--- config.mk ---
export PLATFORM = ihp-sg13g2
export DESIGN_NAME = ctr_cmd_sequencer
export DESIGN_NICKNAME = d
export VERILOG_FILES = /design/src/rtl/ctr_cmd_pkg.sv /design/src/rtl/ctr_cmd_fifo.sv /design/src/rtl/ctr_cmd_sequencer.sv
export SDC_FILE = /design/constraint.sdc
export NUM_CORES = 1
export LEC_CHECK = 0
export BUFFER_PORTS_ARGS = -buffer_cell sg13g2_buf_2
export CORE_MARGIN = 20
export CORE_UTILIZATION = 60
export CTS_CLUSTER_SIZE = 4
export DETAILED_ROUTE_END_ITERATION = 16
export GPL_ROUTABILITY_DRIVEN = 1
export PLACE_DENSITY = 0.84
export SLEW_MARGIN = 40
export SYNTH_ARGS = -nofsm -noshare
export SYNTH_HDL_FRONTEND = slang
export SYNTH_SLANG_ARGS = --single-unit
--- constraint.sdc ---
create_clock -name clk -period 1.9 [get_ports clk]
set_input_delay 0.095 -clock clk [delete_from_list [all_inputs] [get_ports clk]]
set_output_delay 0.095 -clock clk [all_outputs]
set_load 0.02 [all_outputs]
--- src/rtl/ctr_cmd_pkg.sv ---
// Shared types for the counter command sequencer and its command FIFO.
package ctr_cmd_pkg;

   localparam int CMD_ARG_W = 4;

   typedef enum logic [1:0] {
      OP_NOP     = 2'b00,
      OP_LOAD    = 2'b01,
      OP_STEP_UP = 2'b10,
      OP_STEP_DN = 2'b11
   } ctr_op_e;

   typedef struct packed {
      ctr_op_e              op;
      logic [CMD_ARG_W-1:0] arg;
   } ctr_cmd_t;

   typedef enum logic {
      ST_IDLE,
      ST_EXEC
   } seq_state_e;

   function automatic logic is_step(input ctr_op_e op);
      return (op == OP_STEP_UP) || (op == OP_STEP_DN);
   endfunction

endpackage

--- src/rtl/ctr_cmd_fifo.sv ---
// Command FIFO: power-of-two depth, pointers carry one extra wrap bit so that
// full and empty are distinguishable without a separate counter.
module ctr_cmd_fifo
   import ctr_cmd_pkg::*;
#(
   parameter int DEPTH = 4,
   parameter int LVL_W = $clog2(DEPTH + 1)
) (
   input  logic             clk,
   input  logic             rst,
   input  logic             clr,
   input  logic             push,
   input  ctr_cmd_t         din,
   input  logic             pop,
   output ctr_cmd_t         dout,
   output logic             full,
   output logic             empty,
   output logic [LVL_W-1:0] level
);

   localparam int PTR_W = $clog2(DEPTH);
   localparam logic [PTR_W:0] PTR_ONE = 1;

   ctr_cmd_t       mem [DEPTH];
   logic [PTR_W:0] wr_ptr;
   logic [PTR_W:0] rd_ptr;
   logic [PTR_W:0] count;
   logic           do_push;
   logic           do_pop;

   assign do_push = push && !full;
   assign do_pop  = pop && !empty;
   assign count   = wr_ptr - rd_ptr;
   assign empty   = (wr_ptr == rd_ptr);
   assign full    = (wr_ptr[PTR_W] != rd_ptr[PTR_W]) &&
                    (wr_ptr[PTR_W-1:0] == rd_ptr[PTR_W-1:0]);
   assign level   = LVL_W'(count);
   assign dout    = mem[rd_ptr[PTR_W-1:0]];

   // NOTE: state uses non-blocking assignments so every flop samples pre-edge values.
   always_ff @(posedge clk or posedge rst) begin
      if (rst) begin
         wr_ptr <= '0;
         rd_ptr <= '0;
      end else if (clr) begin
         wr_ptr <= '0;
         rd_ptr <= '0;
      end else begin
         if (do_push) wr_ptr <= wr_ptr + PTR_ONE;
         if (do_pop)  rd_ptr <= rd_ptr + PTR_ONE;
      end
   end

   // NOTE: storage is not reset; the pointers alone decide which entries are valid.
   always_ff @(posedge clk) begin
      if (do_push && !clr) mem[wr_ptr[PTR_W-1:0]] <= din;
   end

endmodule

--- src/rtl/ctr_cmd_sequencer.sv ---
// Expands buffered commands into cycle-exact load / step / idle control for the
// mod-12 counter. Outputs are registered and describe the command popped at the previous edge.
module ctr_cmd_sequencer
   import ctr_cmd_pkg::*;
#(
   parameter int FIFO_DEPTH = 4,
   parameter int LVL_W      = $clog2(FIFO_DEPTH + 1)
) (
   input  logic                 clk,
   input  logic                 rst,
   input  logic                 cmd_valid,
   output logic                 cmd_ready,
   input  logic [1:0]           cmd_op,
   input  logic [CMD_ARG_W-1:0] cmd_arg,
   input  logic                 flush,
   output logic                 ctr_load,
   output logic [CMD_ARG_W-1:0] ctr_load_val,
   output logic                 ctr_up_down,
   output logic                 ctr_enable,
   output logic                 busy,
   output logic                 cmd_done,
   output logic [LVL_W-1:0]     fifo_level
);

   localparam logic [CMD_ARG_W-1:0] REM_ONE = 1;

   ctr_cmd_t             push_cmd;
   ctr_cmd_t             head;
   logic                 push;
   logic                 pop;
   logic                 fifo_full;
   logic                 fifo_empty;
   seq_state_e           state;
   seq_state_e           state_nx;
   logic [CMD_ARG_W-1:0] rem;
   logic [CMD_ARG_W-1:0] rem_nx;
   logic                 load_nx;
   logic [CMD_ARG_W-1:0] load_val_nx;
   logic                 up_down_nx;
   logic                 enable_nx;
   logic                 busy_nx;
   logic                 done_nx;

   assign cmd_ready    = !fifo_full && !flush && !rst;
   assign push         = cmd_valid && cmd_ready;
   assign push_cmd.op  = ctr_op_e'(cmd_op);
   assign push_cmd.arg = cmd_arg;

   ctr_cmd_fifo #(
      .DEPTH (FIFO_DEPTH),
      .LVL_W (LVL_W)
   ) u_fifo (
      .clk   (clk),
      .rst   (rst),
      .clr   (flush),
      .push  (push),
      .din   (push_cmd),
      .pop   (pop),
      .dout  (head),
      .full  (fifo_full),
      .empty (fifo_empty),
      .level (fifo_level)
   );

   always_ff @(posedge clk or posedge rst) begin
      if (rst) begin
         state <= ST_IDLE;
         rem   <= '0;
      end else begin
         state <= state_nx;
         rem   <= rem_nx;
      end
   end

   // rem counts the cycles still owed after the current one; the next pop happens when it hits 0.
   always_comb begin
      // NOTE: every combinational output gets a default first so no latch is inferred.
      state_nx = state;
      rem_nx   = rem;
      pop      = 1'b0;
      if (flush) begin
         state_nx = ST_IDLE;
         rem_nx   = '0;
      end else if (state == ST_EXEC && rem != '0) begin
         rem_nx = rem - REM_ONE;
      end else if (!fifo_empty) begin
         pop      = 1'b1;
         state_nx = ST_EXEC;
         rem_nx   = (head.op == OP_LOAD) ? '0 : head.arg;
      end else begin
         state_nx = ST_IDLE;
      end
   end

   always_comb begin
      load_nx     = 1'b0;
      enable_nx   = 1'b0;
      busy_nx     = 1'b0;
      done_nx     = 1'b0;
      load_val_nx = ctr_load_val;
      up_down_nx  = ctr_up_down;
      if (pop) begin
         busy_nx = 1'b1;
         done_nx = (head.op == OP_LOAD) || (head.arg == '0);
         if (head.op == OP_LOAD) begin
            load_nx     = 1'b1;
            load_val_nx = head.arg;
         end else if (is_step(head.op)) begin
            enable_nx  = 1'b1;
            up_down_nx = (head.op == OP_STEP_UP);
         end
      end else if (state_nx == ST_EXEC) begin
         // A multi-cycle step or NOP continues; loads never reach here.
         busy_nx   = 1'b1;
         enable_nx = ctr_enable;
         done_nx   = (rem_nx == '0);
      end
   end

   always_ff @(posedge clk or posedge rst) begin
      if (rst) begin
         ctr_load     <= 1'b0;
         ctr_load_val <= '0;
         ctr_up_down  <= 1'b1;
         ctr_enable   <= 1'b0;
         busy         <= 1'b0;
         cmd_done     <= 1'b0;
      end else begin
         ctr_load     <= load_nx;
         ctr_load_val <= load_val_nx;
         ctr_up_down  <= up_down_nx;
         ctr_enable   <= enable_nx;
         busy         <= busy_nx;
         cmd_done     <= done_nx;
      end
   end

endmodule

==> results.md <==
- CP Buf/Inv Count: 1
- Setup slack after layout: 0.327 ns
- Worst EP required: 1.98 ns
- WP data arrival: 1.65 ns
- Input/output buffers: 22
- Pin count of the biggest net entering global routing: 9
- Die Width: 119 microns
- Worst Reg-to-Reg Cells: 6
- CTS sink count: 43
- Clock Path Buffers: 2
- Post-route DRC: 0
- TritonRoute pass-1 iters: 4
- Syn avg cell area: 22.7 sq um
- Gate Count Post-Synth: 166
- Slowest stage cell on the critical path: mux4_1
- Number of vias per cell: 6.24
- CTS tree: built
- Final setup viols: 0
- Min cycle time layout: 1.57 ns
- Sequential-to-total area share from yosys stat: 55.8%
- Final nets: 232
- DP HPWL: 4690 microns
- Top Family by Delay on Critical Path: multiplexers
- Final Hold Fails: 0
- Grt ovf: 0
- Crit path max fanout: 8
- Antenna Cells: 0
- Initial Util: 63.4%
- RR Endpoint: cmd_done$_DFF_PP0_
- Hold Path Depth: 2
- Core region area: 5950 sq um
- Worst min-delay path category: in -> reg
- Post-synthesis cell type count: 29
- DP Worst Slack: 0.341 ns
- Clock slew at reported path FFs: 0.04 ns
- Least-Margin Pin Slew: 0.344 ns
- CP Capture Type: flip-flop
- Startpoint types: flip-flop
- Status: complete, no violations
- Die Y-Extent: 119 microns
- Global Route Usage Sum: 6.33%
- WHS Endpoint: ctr_load$_DFF_PP0_
- CTS HTree Levels: 3
- Crit path cell chain: buf_1, mux4_1, and2_1, a221oi_1, nand2_1, nor4_1
- Critical path class: reg -> reg
- Synthesized flop and latch total: 43
- R2R Setup Slk: 0.33 ns
- Wirelength, routed: 6050 microns
- Antenna violations before repair: 0
- Worst IR drop on VDD: 0.00439 V
- Synth Flop Type: dfrbpq_1
- TritonCTS buffer count: 9
- Slew headroom: 86.3%
- Max-cap violation count: 0
- # Taps: 0
- Root buf cell: buf_4
- Final period util: 82.8%
- WL/cell: 26.9 microns
- F_max: 636 MHz
- First-pass GRT wire length: 9800 microns
- Vias in the first global route: 1477
- Leak: 0.128 uW
- IO Pins: 23
- CP max stage delay: 0.35 ns
- Antenna-violating nets left: 0
- Routability cong.: 0.485
- Max-fanout violation count: 0
- Post_cts resized: 0
- Mapped cell area: 3770 sq um
- Die area: 14200 sq um
- Detailed-route via count: 1405
- Layout Skew: 0.00478 ns
- Yosys warnings: 1
- RSZ-0062 raised after global routing: no
- Setup TNS: 0 ns
- Row count: 20
- Hold_buf cts: 0
- Post-CTS Setup Bufs: 0
- Slew Limit Fails: 0
- Initial DRC count: 100
- Reg2reg start: u_fifo.rd_ptr[0]$_DFFE_PP0P_
- PD cells: 619 nW/um^2
- Layout cell share with drive strength beyond 1: 16.9%
- Area delta synth->final: 13.0%
- Power Total: 2640 uW
- HP Start: flush
- Worst skew pair latency: 0.23 ns
## worst max path at each step
stage                                         to  cells past startpoint                         start
finish                        cmd_done$_DFF_PP0_                      6  u_fifo.rd_ptr[0]$_DFFE_PP0P_
global route                  cmd_done$_DFF_PP0_                      6  u_fifo.rd_ptr[0]$_DFFE_PP0P_
CTS                           cmd_done$_DFF_PP0_                      6  u_fifo.rd_ptr[0]$_DFFE_PP0P_
detailed placement            cmd_done$_DFF_PP0_                      6  u_fifo.rd_ptr[0]$_DFFE_PP0P_
global placement              cmd_done$_DFF_PP0_                      6  u_fifo.rd_ptr[0]$_DFFE_PP0P_
floorplan           u_fifo.wr_ptr[2]$_DFFE_PP0P_                      5  u_fifo.wr_ptr[0]$_DFFE_PP0P_
## state kept, by name, indices dropped and copies added (netlist names)
name           count
ctr_load_val       4
cmd_done           1
busy               1
u_fifo.mem        24
u_fifo.wr_ptr      3
ctr_up_down        1
ctr_load           1
ctr_enable         1
rem                4
u_fifo.rd_ptr      3
## synth_stat cells (3+ instances only)
master	number	area, sq um
a21oi_1	6	54.4
inv_1	8	43.5
mux2_1	30	544
o21ai_1	3	27.2
nor4_1	4	43.5
nor3_1	4	36.3
nor2_1	11	79.8
nand4_1	4	43.5
nor2b_1	4	36.3
dfrbpq_1	43	2110
nand2_1	3	21.8
nand3_1	6	54.4
xnor2_1	5	72.6
mux4_1	6	229
xor2_1	6	87.1
a221oi_1	3	43.5
## where the power goes
group | switching, uW | internal, uW
Sequential | 92.2 | 1480
Clock | 199 | 182
Combinational | 352 | 333
Total | 644 | 2000
## area by class of cell
type,instances,area (sq um)
tie,24,174
multi-input combinational,108,1540
inverter,8,43.5
clock inverter,5,27.2
clock buffer,9,131
fill,260,1690
sequential,43,2110
timing repair buffer,28,243
## per-stage QoR
stage,area [sq um],util [%],hold slack [ns],std cells
2_1_floorplan,3940,-,0.156,189
3_3_place_gp,4110,69.0,0.286,211
3_5_place_dp,4110,69.0,0.300,211
4_1_cts,4260,71.6,0.0568,225
5_1_grt,4260,71.6,0.0538,225
6_report,4260,71.6,0.0656,225
## cell usage in the layout, fill, tap and decap left out, drive strengths merged
cell type and instances:
a21oi 6, a221oi 3, and2 2, buf 37
dfrbpq 43, inv 13, mux2 30, mux4 6
nand2 3, nand2b 3, nand3 6, nand3b 2
nand4 4, nor2 13, nor2b 4, nor3 5
nor4 5, o21ai 3, or3 2, tiehi 24
xnor2 5, xor2 6
## layer usage
layer	wire length (microns)	track usage, %	vias to the layer above	share of wire, %
Metal5	0	0	-	0
Metal4	265	0.340	0	4.4
Metal3	2430	9.02	63	40
Metal2	3350	17.1	615	55
Metal1	-	-	727	-
## logic make-up (layout without fill, tap and decap cells)
group	after synthesis	count (layout)	share of synthesized area, %
other cells	1	24	0.192
xor+xnor	11	11	4.23
compound gates	12	12	3.32
simple gates	49	49	12.7
mux	36	36	20.5
buf+inv	14	50	3.17
flops	43	43	55.8
## worst reg2reg max path: stages, from the launching register on
cell and delay (ns):
dfrbpq_1 0.26, buf_1 0.31, mux4_1 0.35, and2_1 0.09, a221oi_1 0.18, nand2_1 0.10
nor4_1 0.14
(Power assumes the default switching activity.)
